**src/rtl/button_pkg.sv**
```systemverilog
`default_nettype none
// ============================================================================
//  Module   : button_pkg
//  Brief    : Shared event-type encodings and index-width helper for the
//             button event arbiter and its round-robin arbiter.
//  Revision : 1.0 - initial release
// ============================================================================
package button_pkg;

    // Event type encodings presented on evt_type (2'b11 is never produced)
    localparam logic [1:0] EVT_PRESS   = 2'b00;
    localparam logic [1:0] EVT_RELEASE = 2'b01;
    localparam logic [1:0] EVT_LONG    = 2'b10;

    // Width of a channel index; never less than one bit
    function automatic int chan_width(input int n);
        return (n > 1) ? $clog2(n) : 1;
    endfunction

endpackage
`default_nettype wire

```
**src/rtl/rr_arbiter.sv**
```systemverilog
`default_nettype none
// ============================================================================
//  Module   : rr_arbiter
//  Brief    : Round-robin selector. Searches the request vector starting at
//             the channel after the last granted one and returns a one-hot
//             grant plus its index. The pointer moves to the granted channel
//             when i_en is asserted.
//  Revision : 1.0 - initial release
// ============================================================================
module rr_arbiter
    import button_pkg::*;
#(
    parameter int  C_CHANNELS = 4,
    localparam int CW         = chan_width(C_CHANNELS)
) (
    input  logic                  clk,
    input  logic                  rstb,
    input  logic [C_CHANNELS-1:0] i_req,
    input  logic                  i_en,
    output logic [C_CHANNELS-1:0] o_gnt,
    output logic [CW-1:0]         o_idx,
    output logic                  o_any
);

    logic [CW-1:0]         r_ptr;
    logic [C_CHANNELS-1:0] w_gnt;
    logic [CW-1:0]         w_idx;
    logic                  w_any;
    logic [CW:0]           w_sum;
    logic [CW-1:0]         w_pos;

    // First requester found walking forward from the channel after r_ptr
    always_comb begin
        w_gnt = '0;
        w_idx = '0;
        w_any = 1'b0;
        w_sum = '0;
        w_pos = '0;
        for (int k = 1; k <= C_CHANNELS; k++) begin
            w_sum = {1'b0, r_ptr} + (CW+1)'(k);
            if (w_sum >= (CW+1)'(C_CHANNELS)) begin
                w_sum = w_sum - (CW+1)'(C_CHANNELS);
            end
            w_pos = w_sum[CW-1:0];
            if (!w_any && i_req[w_pos]) begin
                w_any        = 1'b1;
                w_gnt[w_pos] = 1'b1;
                w_idx        = w_pos;
            end
        end
    end

    // Pointer tracks the last granted channel; reset value makes channel 0 first
    always_ff @(posedge clk or negedge rstb) begin
        if (!rstb) begin
            r_ptr <= CW'(C_CHANNELS - 1);
        end else if (i_en && w_any) begin
            r_ptr <= w_idx;
        end
    end

    assign o_gnt = w_gnt;
    assign o_idx = w_idx;
    assign o_any = w_any;

endmodule
`default_nettype wire

```
**src/rtl/button_event_arbiter.sv**
```systemverilog
`default_nettype none
// ============================================================================
//  Module   : button_event_arbiter
//  Brief    : Turns debounced button levels into press / release (and
//             optionally long-press) events, queues one pending event of each
//             kind per channel, and presents them one at a time on a
//             valid/ready port using round-robin channel selection. Events
//             arriving while the same kind is still pending set a sticky
//             per-channel overrun flag.
//  Options  : BUTTON_EVENT_LONGPRESS_EN - adds per-channel hold counters and
//             long-press events after C_LONG_MS of continuous press.
//  Revision : 1.0 - initial release
// ============================================================================
module button_event_arbiter
    import button_pkg::*;
#(
    parameter int  C_CHANNELS = 4,
    parameter int  C_CLK_FRQ  = 100000000,
    parameter int  C_LONG_MS  = 1000,
    localparam int CW         = chan_width(C_CHANNELS)
) (
    input  logic                  clk,
    input  logic                  rstb,
    input  logic [C_CHANNELS-1:0] btn_in,
    output logic                  evt_valid,
    input  logic                  evt_ready,
    output logic [CW-1:0]         evt_chan,
    output logic [1:0]            evt_type,
    output logic [C_CHANNELS-1:0] overrun,
    input  logic                  ovr_clr
);

    // 64-bit product: the default clock times the default threshold overflows 32 bits
    localparam longint C_LONG_CYCLES = longint'(C_CLK_FRQ) * longint'(C_LONG_MS) / 64'sd1000;

    if (C_CHANNELS < 2 || C_CHANNELS > 16 || C_LONG_CYCLES < 1) begin : g_cfg_check
        $error("button_event_arbiter: unsupported parameter set");
    end

    logic [C_CHANNELS-1:0] r_btn_q;
    logic [C_CHANNELS-1:0] r_press;
    logic [C_CHANNELS-1:0] r_rel;
    logic [C_CHANNELS-1:0] r_ovr;
    logic                  r_valid;
    logic [CW-1:0]         r_chan;
    logic [1:0]            r_type;

    logic [C_CHANNELS-1:0] w_rise;
    logic [C_CHANNELS-1:0] w_fall;
    logic                  w_hs;
    logic                  w_load;
    logic [C_CHANNELS-1:0] w_chan_oh;
    logic [C_CHANNELS-1:0] w_press_eff;
    logic [C_CHANNELS-1:0] w_rel_eff;
    logic [C_CHANNELS-1:0] w_long_eff;
    logic [C_CHANNELS-1:0] w_long_ovr;
    logic [C_CHANNELS-1:0] w_req;
    logic [C_CHANNELS-1:0] w_gnt;
    logic [CW-1:0]         w_idx;
    logic                  w_any;
    logic [1:0]            w_sel_type;
    logic [C_CHANNELS-1:0] w_ovr_set;

    assign w_rise    = btn_in & ~r_btn_q;
    assign w_fall    = ~btn_in & r_btn_q;
    assign w_hs      = r_valid & evt_ready;
    assign w_load    = ~r_valid | evt_ready;
    assign w_chan_oh = C_CHANNELS'(1) << r_chan;

    // Pending bits with the event being accepted this cycle already removed;
    // the arbiter only looks at these so the next grant never repeats it
    assign w_press_eff = r_press & ~((w_hs && r_type == EVT_PRESS)   ? w_chan_oh : '0);
    assign w_rel_eff   = r_rel   & ~((w_hs && r_type == EVT_RELEASE) ? w_chan_oh : '0);

`ifdef BUTTON_EVENT_LONGPRESS_EN
    localparam int LW = $clog2(C_LONG_CYCLES + 1);

    logic [C_CHANNELS-1:0] r_long;
    logic [C_CHANNELS-1:0] w_long_hit;

    for (genvar gi = 0; gi < C_CHANNELS; gi++) begin : g_long
        logic [LW-1:0] r_cnt;

        // Hold timer: runs while the registered level is high, saturates, clears on release
        always_ff @(posedge clk or negedge rstb) begin
            if (!rstb) begin
                r_cnt <= '0;
            end else if (!r_btn_q[gi]) begin
                r_cnt <= '0;
            end else if (r_cnt != LW'(C_LONG_CYCLES)) begin
                r_cnt <= r_cnt + LW'(1);
            end
        end

        // Fires exactly once per hold, on the edge the timer reaches the threshold
        assign w_long_hit[gi] = r_btn_q[gi] && (r_cnt == LW'(C_LONG_CYCLES - 1));
    end

    assign w_long_eff = r_long & ~((w_hs && r_type == EVT_LONG) ? w_chan_oh : '0);
    assign w_long_ovr = w_long_hit & w_long_eff;

    // Long-press pending bits: a new hit wins over a same-cycle acceptance
    always_ff @(posedge clk or negedge rstb) begin
        if (!rstb) begin
            r_long <= '0;
        end else begin
            r_long <= w_long_eff | w_long_hit;
        end
    end
`else
    assign w_long_eff = '0;
    assign w_long_ovr = '0;
`endif

    assign w_req = w_press_eff | w_rel_eff | w_long_eff;

    rr_arbiter #(
        .C_CHANNELS (C_CHANNELS)
    ) u_rr_arbiter (
        .clk   (clk),
        .rstb  (rstb),
        .i_req (w_req),
        .i_en  (w_load),
        .o_gnt (w_gnt),
        .o_idx (w_idx),
        .o_any (w_any)
    );

    // Within the granted channel: press first, then long-press, then release
    assign w_sel_type = (|(w_press_eff & w_gnt)) ? EVT_PRESS :
                        (|(w_long_eff  & w_gnt)) ? EVT_LONG  : EVT_RELEASE;

    // A new edge onto a pending bit that is not being accepted loses an event
    assign w_ovr_set = (w_rise & w_press_eff) | (w_fall & w_rel_eff) | w_long_ovr;

    // Previous-cycle button levels for edge detection
    always_ff @(posedge clk or negedge rstb) begin
        if (!rstb) begin
            r_btn_q <= '0;
        end else begin
            r_btn_q <= btn_in;
        end
    end

    // Press/release pending bits: set wins over a same-cycle acceptance
    always_ff @(posedge clk or negedge rstb) begin
        if (!rstb) begin
            r_press <= '0;
            r_rel   <= '0;
        end else begin
            r_press <= w_press_eff | w_rise;
            r_rel   <= w_rel_eff | w_fall;
        end
    end

    // Output slot: reload when empty or being accepted, otherwise hold
    always_ff @(posedge clk or negedge rstb) begin
        if (!rstb) begin
            r_valid <= 1'b0;
            r_chan  <= '0;
            r_type  <= EVT_PRESS;
        end else if (w_load) begin
            r_valid <= w_any;
            if (w_any) begin
                r_chan <= w_idx;
                r_type <= w_sel_type;
            end
        end
    end

    // Sticky overrun flags; a new overrun beats a simultaneous clear
    always_ff @(posedge clk or negedge rstb) begin
        if (!rstb) begin
            r_ovr <= '0;
        end else begin
            r_ovr <= (ovr_clr ? '0 : r_ovr) | w_ovr_set;
        end
    end

    assign evt_valid = r_valid;
    assign evt_chan  = r_chan;
    assign evt_type  = r_type;
    assign overrun   = r_ovr;

endmodule
`default_nettype wire

```
**config.mk**
```make
export PLATFORM = ihp-sg13g2
export DESIGN_NAME = button_event_arbiter
export DESIGN_NICKNAME = d
export VERILOG_FILES = /design/src/rtl/button_pkg.sv /design/src/rtl/rr_arbiter.sv /design/src/rtl/button_event_arbiter.sv
export SDC_FILE = /design/constraint.sdc
export NUM_CORES = 1
export LEC_CHECK = 0
export CELL_PAD_IN_SITES_DETAIL_PLACEMENT = 1
export CELL_PAD_IN_SITES_GLOBAL_PLACEMENT = 1
export CORE_AREA = 18 18 81 84
export CTS_CLUSTER_SIZE = 4
export DETAILED_ROUTE_END_ITERATION = 8
export DIE_AREA = 0 0 99 102
export DONT_BUFFER_PORTS = 1
export GPL_TIMING_DRIVEN = 0
export HOLD_SLACK_MARGIN = 0.1
export PLACE_DENSITY_LB_ADDON = 0.1
export SETUP_SLACK_MARGIN = 0.2
export SLEW_MARGIN = 5
export SYNTH_ARGS = -nofsm -noshare
export SYNTH_HDL_FRONTEND = slang
export SYNTH_SLANG_ARGS = --single-unit
```
**constraint.sdc**
```tcl
create_clock -name clk -period 2.3 [get_ports clk]
set_clock_uncertainty 0.15 [all_clocks]
set_input_delay 0.46 -clock clk [delete_from_list [all_inputs] [get_ports clk]]
set_output_delay 0.46 -clock clk [all_outputs]
set_load 0.05 [all_outputs]
```
**ihp-sg13g2_excerpts/config.mk**
```make
# Some lines of ihp-sg13g2/config.mk
# A value set with ?= is a default, which the design's own settings replace.
export DONT_USE_CELLS += \
sg13g2_lgcp_1 \
sg13g2_sighold \
sg13g2_slgcp_1 \
sg13g2_dfrbp_2
export CORE_MARGIN ?= 17.5
export PLACE_DENSITY ?= 0.65
export MIN_ROUTING_LAYER    ?= Metal2
export MAX_ROUTING_LAYER    ?= Metal5
```
**ihp-sg13g2_excerpts/tech.lef**
```lef
# Some lines of ihp-sg13g2/lef/sg13g2_tech.lef
LAYER Metal1
  TYPE ROUTING ;
  DIRECTION HORIZONTAL ;
  PITCH 0.42 ;
  WIDTH 0.16 ;
END Metal1
LAYER Metal2
  TYPE ROUTING ;
  DIRECTION VERTICAL ;
  PITCH 0.48 ;
  WIDTH 0.20 ;
END Metal2
LAYER Metal3
  TYPE ROUTING ;
  DIRECTION HORIZONTAL ;
  PITCH 0.42 ;
  WIDTH 0.20 ;
END Metal3
LAYER Metal4
  TYPE ROUTING ;
  DIRECTION VERTICAL ;
  PITCH 0.48 ;
  WIDTH 0.20 ;
END Metal4
LAYER Metal5
  TYPE ROUTING ;
  DIRECTION HORIZONTAL ;
  PITCH 0.42 ;
  WIDTH 0.20 ;
END Metal5
# Some lines of ihp-sg13g2/lef/sg13g2_stdcell.lef
SITE CoreSite
  CLASS CORE ;
  SIZE 0.48 BY 3.78 ;
END CoreSite
```
**ihp-sg13g2_excerpts/setRC.tcl**
```tcl
# Some lines of ihp-sg13g2/setRC.tcl
# Resistance in kohm and capacitance in pF, per um of wire. Final timing uses extracted values instead.
set_layer_rc -layer Metal2 -resistance 2.53519E-03 -capacitance 1.69121E-04
set_layer_rc -layer Metal3 -resistance 1.54329E-03 -capacitance 1.82832E-04
set_layer_rc -layer Metal4 -resistance 6.31424E-04 -capacitance 1.66454E-04
set_layer_rc -layer Metal5 -resistance 6.84051E-04 -capacitance 8.57431E-05
set_wire_rc -signal -resistance 2.07259E-03 -capacitance 1.73072E-04
set_wire_rc -clock -resistance 2.48603E-03 -capacitance 1.44812E-04
```
**ihp-sg13g2_excerpts/cells.lib**
```liberty
/* An excerpt, not the whole library; the values are those that the flow read. It holds, for a
   selection of cell families, the type with the most total area after synthesis of run 1. Some
   cells of the worst setup path after layout of run 1 are included. Some of that path's arcs have
   their delay table, with only the index points near the path's slews and loads. Of an arc's
   conditions, only those that set its delay on the path are kept. Everything else is left out. */
/* ihp-sg13g2/lib/sg13g2_stdcell_typ_1p20V_25C.lib */
library (sg13g2_stdcell_typ_1p20V_25C) {
  delay_model : table_lookup;
  capacitive_load_unit (1,pf);
  leakage_power_unit : "1pW";
  time_unit : "1ns";
  voltage_unit : "1V";
  input_threshold_pct_fall : 50;
  input_threshold_pct_rise : 50;
  nom_temperature : 25;
  nom_voltage : 1.2;
  output_threshold_pct_fall : 50;
  output_threshold_pct_rise : 50;
  slew_lower_threshold_pct_fall : 20;
  slew_lower_threshold_pct_rise : 20;
  slew_upper_threshold_pct_fall : 80;
  slew_upper_threshold_pct_rise : 80;
  operating_conditions (sg13g2_stdcell_typ_1p20V_25C) {
    process : 1;
    temperature : 25;
    voltage : 1.2;
  }
  lu_table_template (TIMING_DELAY_7x7ds1) {
    variable_1 : input_net_transition;
    variable_2 : total_output_net_capacitance;
  }
  cell (sg13g2_a21o_1) {
    area : 12.7008;
    pin (X) {
      direction : "output";
      function : "((A1*A2)+B1)";
      timing () {
        related_pin : "B1";
        timing_sense : positive_unate;
        timing_type : combinational;
        when : "(A1 * !A2)";
        cell_fall (TIMING_DELAY_7x7ds1) {
          index_1 ("0.0186, 0.0966, 0.174");
          index_2 ("0.001, 0.0234");
          values ( \
            "0.0901402, 0.154753", \
            "0.12255, 0.187535", \
            "0.146158, 0.212662" \
          );
        }
      }
    }
    pin (A1) {
      direction : "input";
      capacitance : 0.00271758;
    }
    pin (A2) {
      direction : "input";
      capacitance : 0.00280734;
    }
    pin (B1) {
      direction : "input";
      capacitance : 0.00263163;
    }
  }
  cell (sg13g2_a21oi_1) {
    area : 9.072;
    cell_leakage_power : 114.477;
    pin (Y) {
      direction : "output";
      function : "!((A1*A2)+B1)";
    }
    pin (A1) {
      direction : "input";
      capacitance : 0.00301392;
    }
    pin (A2) {
      direction : "input";
      capacitance : 0.00304949;
    }
    pin (B1) {
      direction : "input";
      capacitance : 0.00287829;
    }
  }
  cell (sg13g2_dfrbpq_1) {
    area : 48.9888;
    cell_leakage_power : 510.516;
    pin (Q) {
      direction : "output";
      function : "IQ";
      timing () {
        related_pin : "CLK";
        timing_sense : non_unate;
        timing_type : rising_edge;
        cell_rise (TIMING_DELAY_7x7ds1) {
          index_1 ("0.0186, 0.0966");
          index_2 ("0.0648, 0.108");
          values ( \
            "0.336742, 0.456284", \
            "0.374646, 0.494267" \
          );
        }
      }
    }
    pin (CLK) {
      direction : "input";
      capacitance : 0.00276968;
    }
    pin (D) {
      direction : "input";
      capacitance : 0.00141962;
    }
    pin (RESET_B) {
      direction : "input";
      capacitance : 0.00508666;
    }
    ff (IQ,IQN) {
      clear : "RESET_B'";
      clocked_on : "CLK";
      next_state : "D";
    }
  }
  cell (sg13g2_nand3b_1) {
    area : 12.7008;
    pin (Y) {
      direction : "output";
      function : "!(!A_N*B*C)";
      timing () {
        related_pin : "C";
        timing_sense : negative_unate;
        timing_type : combinational;
        cell_fall (TIMING_DELAY_7x7ds1) {
          index_1 ("0.0966, 0.174, 0.3294");
          index_2 ("0.0234, 0.039");
          values ( \
            "0.226951, 0.320666", \
            "0.253028, 0.347963", \
            "0.297875, 0.3982" \
          );
        }
      }
    }
    pin (A_N) {
      direction : "input";
      capacitance : 0.00222256;
    }
    pin (B) {
      direction : "input";
      capacitance : 0.00297309;
    }
    pin (C) {
      direction : "input";
      capacitance : 0.00298984;
    }
  }
  cell (sg13g2_nor3_1) {
    area : 9.072;
    cell_leakage_power : 95.0841;
    pin (Y) {
      direction : "output";
      function : "!(A+B+C)";
      timing () {
        related_pin : "B";
        timing_sense : negative_unate;
        timing_type : combinational;
        cell_fall (TIMING_DELAY_7x7ds1) {
          index_1 ("0.0186, 0.0966, 0.174");
          index_2 ("0.001, 0.0234, 0.039");
          values ( \
            "0.0273602, 0.0768107, 0.110157", \
            "0.0555303, 0.123415, 0.159222", \
            "0.071386, 0.158705, 0.200644" \
          );
        }
      }
    }
    pin (A) {
      direction : "input";
      capacitance : 0.00301098;
    }
    pin (B) {
      direction : "input";
      capacitance : 0.00302226;
    }
    pin (C) {
      direction : "input";
      capacitance : 0.00289876;
    }
  }
  cell (sg13g2_o21ai_1) {
    area : 9.072;
    cell_leakage_power : 126.64;
    pin (Y) {
      direction : "output";
      function : "!((A1+A2)*B1)";
    }
    pin (A1) {
      direction : "input";
      capacitance : 0.00337155;
    }
    pin (A2) {
      direction : "input";
      capacitance : 0.0033406;
    }
    pin (B1) {
      direction : "input";
      capacitance : 0.00320963;
    }
  }
  cell (sg13g2_or4_1) {
    area : 14.5152;
    pin (X) {
      direction : "output";
      function : "(A+B+C+D)";
      timing () {
        related_pin : "C";
        timing_sense : positive_unate;
        timing_type : combinational;
        cell_fall (TIMING_DELAY_7x7ds1) {
          index_1 ("0.0966, 0.174");
          index_2 ("0.001, 0.0234");
          values ( \
            "0.191865, 0.279143", \
            "0.213231, 0.301363" \
          );
        }
      }
    }
    pin (A) {
      direction : "input";
      capacitance : 0.00258785;
    }
    pin (B) {
      direction : "input";
      capacitance : 0.00249715;
    }
    pin (C) {
      direction : "input";
      capacitance : 0.00246439;
    }
    pin (D) {
      direction : "input";
      capacitance : 0.00238229;
    }
  }
}
```
* Yosys cells after proc, flatten, opt, wreduce, memory -nomap -nowiden
Index checks and enable logic that the tools add are counted.
** Storage, ports and cells
- Register bits :: 23
- Input bits :: 8
- Output and inout port bits :: 9
- Word-level logic and storage cells :: 104
** Cells by class
- Shifts and indexed selects :: 1
- $add $sub $neg :: 8
- Bitwise operators :: 22
- Multiplexer cells :: 36
- Reduce and logical (&&, ||, !) cells :: 16
- Equality and inequality tests :: 1
- $lt $le $gt $ge :: 12
** Operators by type and width (count)
- $or A4 B4 Y4 :: 8
- $and A4 B4 Y4 :: 7
- $mux W4 :: 7
- $mux W2 :: 8
- $not A4 Y4 :: 4
- $mux W1 :: 13
- $ge A3 B3 Y1 const B :: 4
- $lt A2 B3 Y1 const B :: 4
- $logic_and A1 B1 Y1 :: 10
- $bmux W1 S2 :: 4
- $demux W1 S2 :: 4
- $ge A2 B1 Y1 const B :: 4
- $sub A2 B1 Y2 const B :: 4
- $add A2 B2 Y3 const B :: 2
- $reduce_or A4 Y1 :: 1
- $shl A1 B2 Y4 const A :: 1
- $add A2 B1 Y3 const B :: 1
- $add A2 B3 Y3 const B :: 1
- $logic_not A1 Y1 :: 3
- $eq A2 B1 Y1 const B :: 1
- $logic_not A2 Y1 :: 1
- $reduce_and A2 Y1 :: 1
- $and A1 B1 Y1 :: 1
- $not A1 Y1 :: 1
- $or A1 B1 Y1 :: 1

* Longest topological paths before layout
Gate-level depths: netlist of run 1.
- Depth in word-level cells :: 21
- Mapped depth :: 7
- Mapped depth without buffers :: 7

* Hierarchy
A second synthesis of run 1 with hierarchy kept.
** Unflattened totals
- Cell total of the unflattened synthesis :: 133
- Area total of the unflattened synthesis :: 2115.6 um^2
** By module, submodules not included
- button_event_arbiter :: sequential area each 979.8 um^2, cells each 89, instances 1, area each 1616.6 um^2
- rr_arbiter :: sequential area each 98.0 um^2, cells each 44, instances 1, area each 498.9 um^2

* Least setup slack after synthesis of run 1
Ideal clock, no wire load.
- Path kind :: input to register
- From :: in evt_ready
- To :: reg u_rr_arbiter.r_ptr[1]
- Path slack :: 0.600 ns
- Required time :: 2.031 ns
- Buffers on the path :: 0
- Arrival :: 1.431 ns
- Cell stages on the path :: 7
- Path through :: nand3_1 o21ai_1 nand2_2 or4_1 nand2_2 nor3_1 a21o_1
** On the way
- Word-level cells in the longest chain between the ends :: 19
- Elaborated cells between the ends (all ways) :: 34
- Those cells by class :: 18 x mux; 7 x bitwise; 9 x reduce/logical
** Ends and longest elaborated chain
- from (decl) :: line button_event_arbiter.sv:26 : input logic evt_ready,
- $and A1 B1 Y1 :: line button_event_arbiter.sv:66 : assign w_hs = r_valid & evt_ready;
- $logic_and A1 B1 Y1 (on tied branches) :: line button_event_arbiter.sv:72, button_event_arbiter.sv:73
- $mux W4 (on tied branches) :: line button_event_arbiter.sv:72, button_event_arbiter.sv:73
- $not A4 Y4 (on tied branches) :: line button_event_arbiter.sv:72, button_event_arbiter.sv:73
- $and A4 B4 Y4 (on tied branches) :: line button_event_arbiter.sv:72, button_event_arbiter.sv:73
- $or A4 B4 Y4 :: line button_event_arbiter.sv:115 : assign w_req = w_press_eff | w_rel_eff | w_long_eff;
- $bmux W1 S2 :: line rr_arbiter.sv:45 : if (!w_any && i_req[w_pos]) begin
- $mux W1 (not written as such) :: line rr_arbiter.sv:45
- [... 3 more ...]
- $mux W1 :: line rr_arbiter.sv:45
- $logic_not A1 Y1 :: line rr_arbiter.sv:45
- $logic_and A1 B1 Y1 :: line rr_arbiter.sv:45
- $mux W1 :: line rr_arbiter.sv:45
- $logic_not A1 Y1 :: line rr_arbiter.sv:45
- $logic_and A1 B1 Y1 :: line rr_arbiter.sv:45
- $mux W1 :: line rr_arbiter.sv:45
- $logic_and A1 B1 Y1 :: line rr_arbiter.sv:57 : end else if (i_en && w_any) begin
- to (signal assigned) :: line rr_arbiter.sv:56 : r_ptr <= CW'(C_CHANNELS - 1);
- to (signal assigned) :: line rr_arbiter.sv:58 : r_ptr <= w_idx;
- to (decl) :: line rr_arbiter.sv:25 : logic [CW-1:0] r_ptr;
Parallel ways exist; a longest one is shown, timed or not. The select of a mux whose other input is x is not followed.
A chain may end at the register's enable or synchronous reset.

* Worst setup path after layout of run 1
- From :: reg r_valid, in the netlist evt_valid
- To :: reg u_rr_arbiter.r_ptr[1]
** On the way
- Word-level cells in the longest chain between the ends :: 19
- Elaborated cells between the ends (all ways) :: 35
- Those cells by class :: 18 x mux; 8 x bitwise; 9 x reduce/logical
** Ends and longest elaborated chain
- from (decl) :: line button_event_arbiter.sv:44 : logic r_valid;
- from (signal assigned) :: line button_event_arbiter.sv:163 : r_valid <= w_any;
- $and A1 B1 Y1 :: line button_event_arbiter.sv:66
- $logic_and A1 B1 Y1 (on tied branches) :: line button_event_arbiter.sv:72, button_event_arbiter.sv:73
- $mux W4 (on tied branches) :: line button_event_arbiter.sv:72, button_event_arbiter.sv:73
- $not A4 Y4 (on tied branches) :: line button_event_arbiter.sv:72, button_event_arbiter.sv:73
- $and A4 B4 Y4 (on tied branches) :: line button_event_arbiter.sv:72, button_event_arbiter.sv:73
- $or A4 B4 Y4 :: line button_event_arbiter.sv:115
- $bmux W1 S2 :: line rr_arbiter.sv:45
- $mux W1 (not written as such) :: line rr_arbiter.sv:45
- [... 3 more ...]
- $mux W1 :: line rr_arbiter.sv:45
- $logic_not A1 Y1 :: line rr_arbiter.sv:45
- $logic_and A1 B1 Y1 :: line rr_arbiter.sv:45
- $mux W1 :: line rr_arbiter.sv:45
- $logic_not A1 Y1 :: line rr_arbiter.sv:45
- $logic_and A1 B1 Y1 :: line rr_arbiter.sv:45
- $mux W1 :: line rr_arbiter.sv:45
- $logic_and A1 B1 Y1 :: line rr_arbiter.sv:57
Parallel ways exist; a longest one is shown, timed or not. The select of a mux whose other input is x is not followed.

* The excerpt's cells in the synthesized netlist of run 1
** Instances and area
- dfrbpq_1 :: count 22, area of all instances 1077.8 um^2
- o21ai_1 :: count 22, area of all instances 199.6 um^2
- nor3_1 :: count 9, area of all instances 81.6 um^2
- a21oi_1 :: count 7, area of all instances 63.5 um^2
- a21o_1 :: count 4, area of all instances 50.8 um^2
- or4_1 :: count 1, area of all instances 14.5 um^2
- nand3b_1 :: count 1, area of all instances 12.7 um^2
- types not in the excerpt (17) :: count 52, area of all instances 468.1 um^2
- total :: count 118, area of all instances 1968.6 um^2

* Cell delays on the worst setup path of the routed design of run 1
Loads are pin plus wire capacitance. Wire resistance can move a delay away from a plain table lookup.
** Launch
- Path kind :: register to register
- Clock arrival at the launching flip-flop :: 0.2004 ns
** Arcs
- dfrbpq_1 :: arc CLK->Q, edge in and out rise->rise, wire delay to the input 0.0000 ns, input slew 0.0660 ns, fanout 4, load capacitance 0.0684 pF, cell delay 0.3692 ns
- nand3b_1 :: arc C->Y, edge in and out rise->fall, wire delay to the input 0.0004 ns, input slew 0.2802 ns, fanout 4, load capacitance 0.0303 pF, cell delay 0.3271 ns
- o21ai_1 :: arc A1->Y, edge in and out fall->rise, wire delay to the input 0.0005 ns, input slew 0.2822 ns, fanout 5, load capacitance 0.0299 pF, cell delay 0.3652 ns
- nand2_2 :: arc B->Y, edge in and out rise->fall, wire delay to the input 0.0002 ns, input slew 0.3311 ns, fanout 4, load capacitance 0.0195 pF, cell delay 0.1547 ns
- or4_1 :: arc C->X, edge in and out fall->fall, wire delay to the input 0.0002 ns, input slew 0.1125 ns, fanout 2, load capacitance 0.0090 pF, cell delay 0.2273 ns
- nand2_2 :: arc B->Y, edge in and out fall->rise, wire delay to the input 0.0001 ns, input slew 0.0601 ns, fanout 7, load capacitance 0.0327 pF, cell delay 0.0897 ns
- nor3_1 :: arc B->Y, edge in and out rise->fall, wire delay to the input 0.0004 ns, input slew 0.0880 ns, fanout 2, load capacitance 0.0103 pF, cell delay 0.0797 ns
- a21o_1 :: arc B1->X, edge in and out fall->fall, wire delay to the input 0.0001 ns, input slew 0.0690 ns, fanout 1, load capacitance 0.0034 pF, cell delay 0.1181 ns
** At the end point
- Arrival :: 1.9334 ns
- Required time :: 2.2566 ns
- Path slack :: 0.3232 ns

==> results of run 1 <==
## per-layer routing
| layer | wire length (um) | up-vias | GRT usage [%] |
|---|---|---|---|
| Metal1 | - | 453 | - |
| Metal2 | 2066 | 375 | 12.93 |
| Metal3 | 1485 | 12 | 8.250 |
| Metal4 | 36 | 2 | 0 |
| Metal5 | 1 | - | 0 |
## state kept, by name (all words and copies together) (netlist names)
signal	cells
u_rr_arbiter.r_ptr	2
r_rel	4
overrun	4
r_btn_q	4
r_press	4
evt_type	1
evt_chan	2
evt_valid	1
## stage by stage
| stage | cell area (um^2) | utilization (%) | cells | hold WS (ps) | worst slack [ps] |
|---|---|---|---|---|---|
| after floorplan | 1969 | - | 118 | 119.8 | 600.0 |
| after global placement | 1969 | 49.10 | 118 | 127.2 | 311.2 |
| after detailed placement | 1976 | 49.28 | 119 | 130.5 | 314.2 |
| after CTS | 2032 | 50.68 | 126 | 116.0 | 300.8 |
| after global routing | 2105 | 52.49 | 133 | 100.7 | 212.2 |
| final | 2105 | 52.49 | 133 | 132.0 | 323.2 |
## what timing repair did
action                                 in CTS  in global routing
hold buffers                                0                  2
setup endpoints to repair                   0                  2
endpoints found under the hold margin       0                  2
setup buffers                               0                  5
## report_power, final
part           total (W)  switching [W]  internal, W
Clock           0.000132      0.0000860    0.0000462
Sequential      0.000792       0.000128     0.000664
Combinational   0.000352       0.000211     0.000141
## final timing paths
path / from / to / slack, ps
worst max-delay path: evt_valid / u_rr_arbiter.r_ptr[1] / 320
worst min-delay path: btn_in[1] / r_btn_q[1] / 130
worst max register to register: evt_valid / u_rr_arbiter.r_ptr[1] / 320
worst min register to register: r_btn_q[2] / r_press[2] / 150
max in group asynchronous: rstb / r_press[2] / 1770
min in group asynchronous: rstb / r_btn_q[0] / 190
## cells by family (layout without fill, tap and decap cells)
| kind of cell | after synthesis | after routing |
|---|---|---|
| buffers and inverters | 13 | 28 |
| DFF | 22 | 22 |
| muxes | 1 | 1 |
| and+or+nand+nor | 44 | 44 |
| AOI/OAI and AO/OA | 37 | 37 |
| other | 1 | 1 |
## cells in the mapped netlist
cell type,n
sg13g2_inv_1,11
sg13g2_nor2b_1,3
sg13g2_o21ai_1,22
sg13g2_tielo,1
sg13g2_a21o_1,4
sg13g2_nand2b_2,1
sg13g2_and3_1,1
sg13g2_a21oi_1,7
sg13g2_nand2_2,5
sg13g2_or3_1,3
sg13g2_mux2_1,1
sg13g2_nand2b_1,3
sg13g2_dfrbpq_1,22
sg13g2_a22oi_1,1
sg13g2_or2_1,3
sg13g2_nand3_1,3
sg13g2_and2_1,3
sg13g2_or4_1,1
sg13g2_a221oi_1,3
sg13g2_nor3_1,9
sg13g2_nor2_1,3
sg13g2_nand2_1,5
sg13g2_nand3b_1,1
sg13g2_buf_1,2
## critical path: cells and delay by family (launching register included)
kind / cells / cell delay [ps]
compound gates: 2 / 490
flops: 1 / 370
simple gates: 5 / 880
## area by class of cell
cell class	instances	area share, %
multi-input combinational	82	38.45
timing repair buffer	8	3.793
clock inverter	2	0.5172
inverter	11	2.845
clock buffer	5	2.155
tie	1	0.3448
sequential	22	51.21
buffer	2	0.6897
==> results by stage, run 1 <==
Run status:
- The run finished with clean final reports.

Synthesis:
- Synthesis produced 118 cells.
- Yosys attributes the largest share of cell area to sg13g2_dfrbpq_1 (55%), sg13g2_o21ai_1 (10%), sg13g2_nor3_1 (4.1%).
- The portion of the post-synthesis area used by sequential elements is 54.75%.
- The cell area that synthesis handed to floorplanning was 0.001969 mm^2.
- The total of warnings raised by yosys is 1.
- The area fraction of the dominant cell type after synthesis is 54.75%.
- Summing the areas of all xor and xnor instances in the mapped netlist gives 0% of the synthesized area.
- sg13g2_dfrbpq_1 takes more of the synthesized area than any other cell.
- The area fraction in compound gates after synthesis is 18.71%.
- The synthesized flop and latch total is 22.
- By area, the combinational part of the netlist is dominated by simple AND/OR/NAND/NOR gates.
- Synthesis produced a netlist with a net count of 126.
- Summing the areas of all and, or, nand and nor instances in the mapped netlist gives 21.48% of the synthesized area.
- The portion of synthesized area spent on multiplexers is 0.9217%.
- The distinct cell type count after synthesis is 24.
- A synthesized cell averages 16.68 um^2.

Critical path:
- For this run, the slowest stage of the critical path takes 370 ps.
- The worst setup path is captured at a flop.
- The maximum fanout along the worst path is 7.
- Counting cells, the worst reg-to-reg path comes to 7.
- The arrival time at the worst endpoint is 1930 ps.
- STA classifies the critical path startpoint as a flop.
- Walking the worst path, the cells encountered are nand3b_1 -> o21ai_1 -> nand2_2 -> or4_1 -> nand2_2 -> nor3_1 -> a21o_1.
- The cell with the largest stage delay on the worst path is sg13g2_dfrbpq_1.
- At the worst endpoint, the required time is 2260 ps.
- The critical path is of the flop to flop type.
- The cell with the most instances on the worst path is sg13g2_nand2_2.

Timing:
- Setup violations remaining at the end of the flow were counted as 0.
- For the pin with the worst max-slew slack, the measured transition is 331.1 ps.
- Headroom to the max-slew limit came out at 86.79%.
- In the finished design, the share of the clock period the worst path needs comes to 85.95%.
- For the final routed database, the setup TNS stands at 0 ps.
- The maximum clock frequency is 0.5059 GHz.
- The count of endpoints failing hold in the final timing report came to 0.
- Setup repair after global routing left no endpoint under its margin.
- The minimum clock period after layout is 1977 ps.
- The final count of pins violating max slew is 0.
- The number of max-fanout violations in the final report came to 0.

Clock network:
- The clock sink total is 22.
- The total CTS buffers is 5.
- CTS built an H-tree with a depth of 2.
- In this run the clock root is driven by a sg13g2_buf_2.
- The later pin in the worst-skew pair is clocked with a latency of 210 ps.
- The register clock-pin slew on the reported worst setup and hold paths is 80 ps.
- TritonCTS built the clock tree.
- The post-cts gate resize count is 0.
- Counting along the longest clock path gives a buffer depth of 2.

Drt:
- Dividing the detail-routed via count by the number of cells gives 6.331.
- The detailed-route via count is 842.
- The post-detailed-route count of antenna-violating nets is 0.
- The first TritonRoute pass finished after 4 iterations.
- The routed wire length is 3589 um.
- After detailed routing, the average wire length per cell comes to 26.98 um.
- For this run, design rule violations remaining after detail routing come to 0.
- After the first detailed-routing iteration, the DRC count stood at 65.

Final layout:
- The sequential cells in the finished layout cover a total of 0.001078 mm^2.
- Summing all multi-input logic gate instances after layout gives 809.2 um^2.
- The share of final-layout standard cells stronger than drive strength 1 is 9.774%.
- The layout has 281 filler cells.
- The antenna diode count is 0.
- The layout-stage area growth over the synthesis result is 6.912%.
- In the layout the commonest cells are sg13g2_o21ai_1 (22), sg13g2_dfrbpq_1 (22), sg13g2_inv_1 (13).
- At the end of the flow, the number of nets in the layout was 141.

Die:
- The initial utilization of the core area, before any placement, comes to 49.10%.
- After floorplanning, the core was divided into 17 placement rows.
- The count of inserted tapcells is 0.
- The standard cell core area is 0.004010 mm^2.
- The die height is 102 um.
- From left edge to right edge, the die measures 99 um.
- The die area is 0.01010 mm^2.
- In this run the count of I/O pins placed on the die edge is 17.

GRT:
- The wire length of the first global-routing pass is 5659 um.
- The number of antenna violations at the first check in global routing is 0.
- The total global routing track utilization is 5.184%.
- The number of global-route vias before repair is 902.
- Summed over all layers, the global routing overflow is 0.
- Entering global routing, the biggest net connects 23 pins.

Min path:
- Counting instances, the worst hold path has a depth of 0.
- In this run the worst hold path is classified as input pin to flop.

Placement:
- At the end of routability-driven placement, the weighted congestion stood at 0.4616.
- During placement, the flow inserted port buffers numbering 0.
- Summed over all nets, the half-perimeter wirelength after detailed placement is 2623 um.

Job:
- The max-capacitance violation count is 0.

Pwr:
- The worst-case IR drop observed on VDD is 3.379 mV.
- The overall power after layout is 0.001277 W.
- For this design the static power due to leakage is 113.9 nW.
- For this design the ratio of total power to cell area is 606.7 mW/mm^2.
Power figures use the tool's default switching activity.
==> inputs of run 2 (changes only) <==
--- a/config.mk
+++ b/config.mk
@@ -7,16 +7,17 @@
 export LEC_CHECK = 0
 export CELL_PAD_IN_SITES_DETAIL_PLACEMENT = 1
 export CELL_PAD_IN_SITES_GLOBAL_PLACEMENT = 1
-export CORE_AREA = 18 18 81 84
+export CORE_MARGIN = 25
+export CORE_UTILIZATION = 52
 export CTS_CLUSTER_SIZE = 4
 export DETAILED_ROUTE_END_ITERATION = 8
-export DIE_AREA = 0 0 99 102
 export DONT_BUFFER_PORTS = 1
 export GPL_TIMING_DRIVEN = 0
-export HOLD_SLACK_MARGIN = 0.1
+export HOLD_SLACK_MARGIN = 0.02
 export PLACE_DENSITY_LB_ADDON = 0.1
 export SETUP_SLACK_MARGIN = 0.2
 export SLEW_MARGIN = 5
 export SYNTH_ARGS = -nofsm -noshare
 export SYNTH_HDL_FRONTEND = slang
+export SYNTH_HIERARCHICAL = 1
 export SYNTH_SLANG_ARGS = --single-unit
==> results by stage, run 2 <==
Run status:
- Outcome: finished, final reports clean (unchanged).

Clock network:
- The TritonCTS clock tree is done (unchanged).
- The clock sink total is 22 (unchanged).
- The total number of H-tree levels is 2 (unchanged).
- The clock latency on the worst-skew pair is 200 ps (was 210 ps).
- The total CTS buffers is 5 (unchanged).
- The number of buffers added to fix hold violations after cts is 0 (unchanged).
- The maximum clock path buffer count is 2 (unchanged).
- The register clock-pin slew on the reported worst setup and hold paths was 60 ps (was 80 ps).
- The clock root buffer master is sg13g2_buf_2 (unchanged).

Synthesis:
- The library cell occupying the most area in the post-synthesis netlist is sg13g2_dfrbpq_1 (unchanged).
- The total of warnings raised by yosys came to 4 (was 1).
- The most frequently used cell type in the post-synthesis netlist is sg13g2_o21ai_1.
- Area contributors post-synth: sg13g2_dfrbpq_1 (51%), sg13g2_o21ai_1 (12%), sg13g2_nand2_1 (3.8%) (was sg13g2_dfrbpq_1 (55%), sg13g2_o21ai_1 (10%), sg13g2_nor3_1 (4.1%)).
- The portion of the post-synthesis area used by sequential elements is 50.94% (was 54.75%).
- The cell area after synthesis is 0.002116 mm^2 (was 0.001969 mm^2).
- The average cell area after synthesis is 15.91 um^2 (was 16.68 um^2).
- The primary flip-flop cell chosen by synthesis mapping is sg13g2_dfrbpq_1 (unchanged).
- The post-synthesis instance total was 133 (was 118).
- The synthesized net count came to 141 (was 126).
- Top cell types by occurrence after synthesis: sg13g2_o21ai_1 (29), sg13g2_dfrbpq_1 (22), sg13g2_inv_1 (12), sg13g2_nand2_1 (11), sg13g2_nor3_1 (8) (was sg13g2_dfrbpq_1 (22), sg13g2_o21ai_1 (22), sg13g2_inv_1 (11), sg13g2_nor3_1 (9), sg13g2_a21oi_1 (7)).
- The area fraction of the dominant cell type after synthesis was 50.94% (was 54.75%).
- The synthesized flop and latch total was 22 (unchanged).
- The distinct cell type count after synthesis is 25 (was 24).

GRT:
- The total overflow reported by the global router is 0 (unchanged).
- The number of antenna violations at the first check in global routing is 0 (unchanged).
- The pin count of the biggest net entering global routing is 23 (unchanged).
- The number of global-route vias before repair is 972 (was 902).
- The total global routing track utilization is 4.413% (was 5.184%).
- The wire length of the first global-routing pass was 6170 um (was 5659 um).

Pwr:
- The leakage power is 95.56 nW (was 113.9 nW).
- The internal portion of total power is 0.0009168 W (was 0.0008511 W).
- The relative contribution of combinational cells to total power was 30.5% (was 27.6%).
- The clock share of power was 9.0% (was 10.4%).
- The switching part of the total power is 32.28% (was 33.34%).
- The sequential power share is 60.5% (was 62.1%).
- The switching power total was 0.0004371 W (was 0.0004257 W).
- The cell area power density came to 610.2 mW/mm^2 (was 606.7 mW/mm^2).
- The worst-case vdd ir drop is 3.266 mV (was 3.379 mV).

Drt:
- The DRC violation count after routing is 0 (unchanged).
- The detail-routed net length per standard cell came to 26.35 um (was 26.98 um).
- The DRC marker count from the first detailed-route iteration is 81 (was 65).
- The ratio of routed vias to standard cells is 6.285 (was 6.331).
- The detailed-route via count is 905 (was 842).
- The count of TritonRoute iterations in the first routing pass is 4 (unchanged).
- The post-detailed-route count of antenna-violating nets is 0 (unchanged).
- The routed wire length is 3794 um (was 3589 um).

Final layout:
- The share of final-layout standard cells stronger than drive strength 1 came to 11.81% (was 9.774%).
- Leaving out fill and tap cells, the most frequent cell in the layout is sg13g2_o21ai_1.
- The antenna diode count is 0 (unchanged).
- The layout-stage area growth over the synthesis result is 4.888% (was 6.912%).
- The count of nets after finishing is 152 (was 141).
- Commonest cells after routing, fill and taps aside: sg13g2_o21ai_1 (29), sg13g2_dfrbpq_1 (18), sg13g2_inv_1 (14) (was sg13g2_o21ai_1 (22), sg13g2_dfrbpq_1 (22), sg13g2_inv_1 (13)).

Die:
- The count of inserted tapcells was 0 (unchanged).
- The die height was 113.8 um (was 102 um).
- The number of rows in the core area was 16 (was 17).
- The horizontal die dimension was 113.8 um (was 99 um).
- The number of top-level pins came to 17 (unchanged).
- The standard cell core area was 0.003803 mm^2 (was 0.004010 mm^2).
- The die area is 0.01295 mm^2 (was 0.01010 mm^2).
- The effective utilization at floorplan is 55.63% (was 49.10%).

Placement:
- The estimated wirelength of the detail-placed design is 2917 um (was 2623 um).
- The number of input and output port buffers inserted came to 0 (unchanged).
- The last weighted congestion value of the routability-driven placer is 0.4974 (was 0.4616).

Timing:
- The part of the cycle the worst path needs is 79.79% (was 85.95%).
- Setup repair after global routing missed its margin: no (unchanged).
- The total negative setup slack is 0 ps (unchanged).
- The number of max-fanout violations in the final report was 0 (unchanged).
- The minimum clock period after layout is 1835 ps (was 1977 ps).
- The count of endpoints failing hold in the final timing report is 0 (unchanged).
- The maximum clock frequency was 0.5449 GHz (was 0.5059 GHz).
- The final count of pins violating max slew is 0 (unchanged).
- The worst hold slack was 131.0 ps (was 132.0 ps).
- The normalized max-slew margin is 90.48% (was 86.79%).
- The final setup violation count came to 0 (unchanged).
- The slew at the pin closest to its max-slew limit is 238.6 ps (was 331.1 ps).

Critical path:
- The maximum fanout along the worst path is 8 (was 7).
- The launching element type of the critical path is a flop (unchanged).
- The biggest cell delay along the critical path is 290 ps (was 370 ps).
- The arrival time at the worst endpoint is 1770 ps (was 1930 ps).
- The cell family with the largest share of critical-path delay is simple AND/OR/NAND/NOR gates (unchanged).
- The required time of the critical path is 2230 ps (was 2260 ps).
- The slack of the worst reg-to-reg path is 460 ps (was 320 ps).
- The endpoint class of the critical path is a flop (unchanged).
- Cells along the critical path: nand3_1 -> buf_4 -> o21ai_1 -> nand2_1 -> buf_1 -> or2_1 -> a221oi_1 -> and2_1 -> o21ai_1 -> nand4_1 -> o21ai_1 (was nand3b_1 -> o21ai_1 -> nand2_2 -> or4_1 -> nand2_2 -> nor3_1 -> a21o_1).
- The cell with the largest stage delay on the worst path is sg13g2_dfrbpq_2 (was sg13g2_dfrbpq_1).
- The startpoint-to-endpoint class of the critical path was flop to flop (unchanged).
- The worst path buffer plus inverter count is 2 (was 0).
- The cell with the most instances on the worst path was sg13g2_o21ai_1 (was sg13g2_nand2_2).

Min path:
- The type of the most critical hold path is input pin to flop (unchanged).

Job:
- The max-capacitance violation count is 0 (unchanged).
==> run 2: changes by cell type after synthesis, sizes merged, moves of 2 or more <==
cell	change
o21ai	+7
nor2b	+4
a21o	-3
mux2	+3
nand2b	+3
a221oi	-2
buf	+2
nand3	-2
==> run 2: kinds of logic (layout without fill, tap and decap cells) <==
family | Yosys count | count (layout) | synth area share (%)
muxes | 4 | 4 | 3.431
and+or+nand+nor | 51 | 51 | 22.13
other | 1 | 1 | 0.3431
AOI/OAI and AO/OA | 39 | 39 | 17.24
buffers and inverters | 16 | 27 | 5.918
DFF | 22 | 22 | 50.94
==> run 2: power by group through the flow <==
| stage | Sequential [W] | Combinational (W) | Clock, W |
|---|---|---|---|
| 3_3_place_gp | 0.000821 | 0.000378 | 0 |
| 3_5_place_dp | 0.000826 | 0.000403 | 0 |
| 2_1_floorplan | 0.000800 | 0.000323 | 0 |
| 6_report | 0.000819 | 0.000413 | 0.000122 |
| 4_1_cts | 0.000817 | 0.000405 | 0.000127 |
| 5_1_grt | 0.000835 | 0.000470 | 0.000141 |
==> run 2: final cells by class <==
class,count,area (um^2)
Clock buffer,5,45.36
Timing Repair Buffer,4,36.29
Tie cell,1,7.258
Inverter,12,65.32
Buffer,4,59.88
Sequential cell,22,1085
Fill cell,255,1584
Multi-Input combinational cell,94,909.0
Clock inverter,2,10.89
==> run 2: through the flow <==
step	std cells	area (um^2)	setup WS [ps]	util [%]	power (W)
after global placement	133	2116	242.2	55.63	0.001199
after detailed placement	136	2137	269.3	56.20	0.001229
final	144	2219	464.7	58.35	0.001354
after floorplan	133	2116	531.9	-	0.001123
after global routing	144	2219	280.9	58.35	0.001445
after CTS	143	2194	261.5	57.68	0.001348
==> run 2: final timing paths <==
| check | start | end | cells after the start |
|---|---|---|---|
| worst min-delay path | btn_in[0] | r_btn_q[0] | 0 |
| worst max-delay path | evt_valid | evt_type[0] | 11 |
| max in group asynchronous | rstb | u_rr_arbiter/r_ptr[0] | 0 |
| worst min register to register | r_btn_q[0] | r_press[0] | 1 |
| min in group asynchronous | rstb | overrun[1] | 0 |
| worst max register to register | evt_valid | evt_type[0] | 11 |
==> run 2: routing by layer <==
metal,vias to the layer above,wire length [um],share of wire (%),GRT usage [%]
Metal1,487,-,-,-
Metal2,405,2084,55,11.49
Metal3,13,1637,43,6.733
Metal4,0,72,1.9,0
Metal5,-,0,0,0
==> run 2: timing repair <==
action	in CTS	in global routing
setup buffers	0	1
gates resized for setup	0	5
setup endpoints to repair	0	3
==> inputs of run 3 (changes only) <==
--- a/config.mk
+++ b/config.mk
@@ -8,7 +8,7 @@
 export CELL_PAD_IN_SITES_DETAIL_PLACEMENT = 1
 export CELL_PAD_IN_SITES_GLOBAL_PLACEMENT = 1
 export CORE_MARGIN = 25
-export CORE_UTILIZATION = 52
+export CORE_UTILIZATION = 48
 export CTS_CLUSTER_SIZE = 4
 export DETAILED_ROUTE_END_ITERATION = 8
 export DONT_BUFFER_PORTS = 1
==> constraint.sdc (replaced) <==
create_clock -name clk -period 1.8 [get_ports clk]
set_clock_uncertainty 0.15 [all_clocks]
set_input_delay 0.36 -clock clk [delete_from_list [all_inputs] [get_ports clk]]
set_output_delay 0.36 -clock clk [all_outputs]
set_load 0.05 [all_outputs]
==> results by stage, run 3 (synthesis results as in run 2) <==
Clock network:
- The TritonCTS clock tree is done (unchanged).
- The total CTS buffers was 5 (unchanged).
- The total number of H-tree levels is 2 (unchanged).
- The clock sink total is 22 (unchanged).
- The register clock-pin slew on the reported worst setup and hold paths was 60 ps (about the same).
- The maximum clock path buffer count was 2 (unchanged).
- The clock root buffer master was sg13g2_buf_2 (unchanged).
- The clock latency on the worst-skew pair is 190 ps (was 200 ps).

Pwr:
- The switching power total is 0.0006194 W (was 0.0004371 W).
- The internal portion of total power came to 0.001260 W (was 0.0009168 W).
- The cell area power density is 739.0 mW/mm^2 (was 610.2 mW/mm^2).
- The clock share of power is 8.4% (was 9.0%).
- The sequential power share is 55.6% (was 60.5%).
- The switching part of the total power is 32.95% (was 32.28%).
- The relative contribution of combinational cells to total power came to 36.0% (was 30.5%).
- The worst-case vdd ir drop is 4.875 mV (was 3.266 mV).
- The overall power after layout is 0.001880 W (was 0.001354 W).
- The leakage power is 102.9 nW (was 95.56 nW).

Drt:
- The DRC marker count from the first detailed-route iteration came to 82 (was 81).
- The post-detailed-route count of antenna-violating nets is 0 (unchanged).
- The sum of Metal4 wire segment lengths after detailed routing was 97 um (was 72 um).
- The routed wire length was 4243 um (was 3794 um).
- The ratio of routed vias to standard cells was 6.035 (was 6.285).
- The detailed-route via count is 1032 (was 905).
- The DRC violation count after routing is 0 (unchanged).
- The count of TritonRoute iterations in the first routing pass is 4 (unchanged).
- The total length of routed Metal3 wires came to 1756 um (was 1637 um).
- The uppermost layer routed is Metal4 (unchanged).
- The Metal2 wire length is 2389 um (was 2084 um).
- The detail-routed net length per standard cell is 24.81 um (was 26.35 um).

Job:
- The max-capacitance violation count is 0 (unchanged).

Timing:
- The number of max-fanout violations in the final report is 0 (unchanged).
- The minimum clock period after layout is 1782 ps (was 1835 ps).
- The maximum clock frequency is 0.5613 GHz (was 0.5449 GHz).
- Setup repair after global routing missed its margin: yes (was no).
- The slew at the pin closest to its max-slew limit is 234.9 ps (was 238.6 ps).
- The normalized max-slew margin is 90.63% (was 90.48%).
- The count of endpoints failing hold in the final timing report is 0 (unchanged).
- The part of the cycle the worst path needs is 98.98% (was 79.79%).
- The final setup slack of the worst path is 18.32 ps (was 464.7 ps).
- The final count of pins violating max slew came to 0 (unchanged).
- The final setup violation count is 0 (unchanged).

Critical path:
- The startpoint-to-endpoint class of the critical path is flop to flop (unchanged).
- The launching element type of the critical path is a flop (unchanged).
- Cells along the critical path: nand3b_1 -> buf_4 -> buf_1 -> o21ai_1 -> nand2_2 -> buf_1 -> a21o_1 -> a221oi_1 -> and2_1 -> o21ai_1 -> nand4_1 -> o21ai_1 (was nand3_1 -> buf_4 -> o21ai_1 -> nand2_1 -> buf_1 -> or2_1 -> a221oi_1 -> and2_1 -> o21ai_1 -> nand4_1 -> o21ai_1).
- The endpoint class of the critical path is a flop (unchanged).
- The biggest cell delay along the critical path is 270 ps (was 290 ps).
- The cell family with the largest share of critical-path delay was compound AO/OA/AOI/OAI gates (was simple AND/OR/NAND/NOR gates).
- The cell with the most instances on the worst path is sg13g2_o21ai_1 (unchanged).
- The arrival time at the worst endpoint is 1720 ps (was 1770 ps).
- The worst path buffer plus inverter count is 3 (was 2).
- The maximum fanout along the worst path is 7 (was 8).
- The cell with the largest stage delay on the worst path is sg13g2_dfrbpq_2 (unchanged).
- The required time of the critical path is 1730 ps (was 2230 ps).

Die:
- The count of inserted tapcells is 0 (unchanged).
- The effective utilization at floorplan is 50.06% (was 55.63%).
- The horizontal die dimension was 116.4 um (was 113.8 um).
- The die area is 0.01355 mm^2 (was 0.01295 mm^2).
- The number of top-level pins is 17 (unchanged).
- The standard cell core area is 0.004226 mm^2 (was 0.003803 mm^2).
- The number of rows in the core area is 17 (was 16).
- The die height is 116.4 um (was 113.8 um).

Final layout:
- The share of final-layout standard cells stronger than drive strength 1 is 16.96% (was 11.81%).
- The leading cell type in the layout, fill and taps excluded is sg13g2_o21ai_1 (unchanged).
- The antenna diode count came to 0 (unchanged).
- The multi-input gate area in the final layout was 938.0 um^2 (was 909.0 um^2).
- The combined flip-flop and latch cell area was 0.001085 mm^2 (unchanged).
- The non-filler instance count after layout was 171 (was 144).
- The filler cell count in the final layout was 282 (was 255).
- The design area is 0.002544 mm^2 (was 0.002219 mm^2).
- Commonest cells after routing, fill and taps aside: sg13g2_o21ai_1 (29), sg13g2_buf_1 (22), sg13g2_dfrbpq_1 (18) (was sg13g2_o21ai_1 (29), sg13g2_dfrbpq_1 (18), sg13g2_inv_1 (14)).
- The layout-stage area growth over the synthesis result was 20.24% (was 4.888%).
- The count of nets after finishing is 179 (was 152).

Placement:
- The last weighted congestion value of the routability-driven placer was 0.4598 (was 0.4974).
- The number of input and output port buffers inserted is 0 (unchanged).
- The placed instance count is 136 (unchanged).
- The estimated wirelength of the detail-placed design is 2980 um (was 2917 um).
- The worst setup slack after placement came to -162.2 ps (was 269.3 ps).
- The total cell area at the placement stage is 0.002156 mm^2 (was 0.002137 mm^2).

GRT:
- The pin count of the biggest net entering global routing is 23 (unchanged).
- The wire length of the first global-routing pass was 6609 um (was 6170 um).
- The number of antenna violations at the first check in global routing is 0 (unchanged).
- The total global routing track utilization was 4.317% (was 4.413%).
- The total overflow reported by the global router was 0 (unchanged).
- The number of global-route vias before repair is 1016 (was 972).

Min path:
- The type of the most critical hold path is input pin to flop (unchanged).

Run status:
- Outcome: finished, final reports clean (unchanged).
==> run 3: cell types whose count changed in the layout (fill, tap and decap cells not counted), sizes merged <==
cell	change
buf	+23
dlygate4sd3	+4
==> run 3: layer usage <==
| metal | vias up | GRT usage [%] |
|---|---|---|
| Metal4 | 0 | 0 |
| Metal5 | - | 0 |
| Metal3 | 21 | 6.292 |
| Metal1 | 547 | - |
| Metal2 | 464 | 11.60 |
==> run 3: final timing paths <==
path / start / slack (ps) / endpoint / depth (start not counted)
worst max-delay path: evt_type[0] / 20 / evt_type[0] / 12
worst min-delay path: btn_in[1] / 80 / r_rel[1] / 1
worst max register to register: evt_type[0] / 20 / evt_type[0] / 12
worst min register to register: r_btn_q[1] / 150 / r_press[1] / 1
max in group asynchronous: rstb / 1370 / evt_chan[0] / 0
min in group asynchronous: rstb / 110 / r_press[1] / 0
==> run 3: stage by stage <==
| stage | utilization, % | hold WS [ps] | TNS [ps] |
|---|---|---|---|
| 6_report | 60.20 | 80.72 | 0 |
| 3_3_place_gp | 50.49 | 127.3 | -104.0 |
| 5_1_grt | 60.20 | 44.89 | -138.8 |
| 3_5_place_dp | 51.01 | 137.9 | -421.8 |
| 2_1_floorplan | - | 119.8 | 0 |
| 4_1_cts | 56.25 | 28.27 | 0 |
==> run 3: area by class of cell <==
type / instances / area share [%]
Timing Repair Buffer: 31 / 13.05
Buffer: 4 / 2.354
Tie cell: 1 / 0.2853
Multi-Input combinational cell: 94 / 36.88
Clock buffer: 5 / 1.783
Clock inverter: 2 / 0.4280
Inverter: 12 / 2.568
Sequential cell: 22 / 42.65
==> run 3: power groups by stage <==
stage	logic (W)	registers (W)	clock network, W
after floorplan	0.000426	0.00102	0
after global placement	0.000499	0.00105	0
after detailed placement	0.000536	0.00106	0
after CTS	0.000609	0.00105	0.000163
after global routing	0.000744	0.00107	0.000182
final	0.000676	0.00105	0.000157
==> run 3: what timing repair did <==
action                                  in CTS  in global routing
gates cloned                                 0                  0
setup buffers                               15                  9
resized for setup                            7                  5
endpoints found under the setup margin       6                  6
endpoints found under the hold margin        0                  4
pin swaps                                   15                 12
hold buffers                                 0                  4
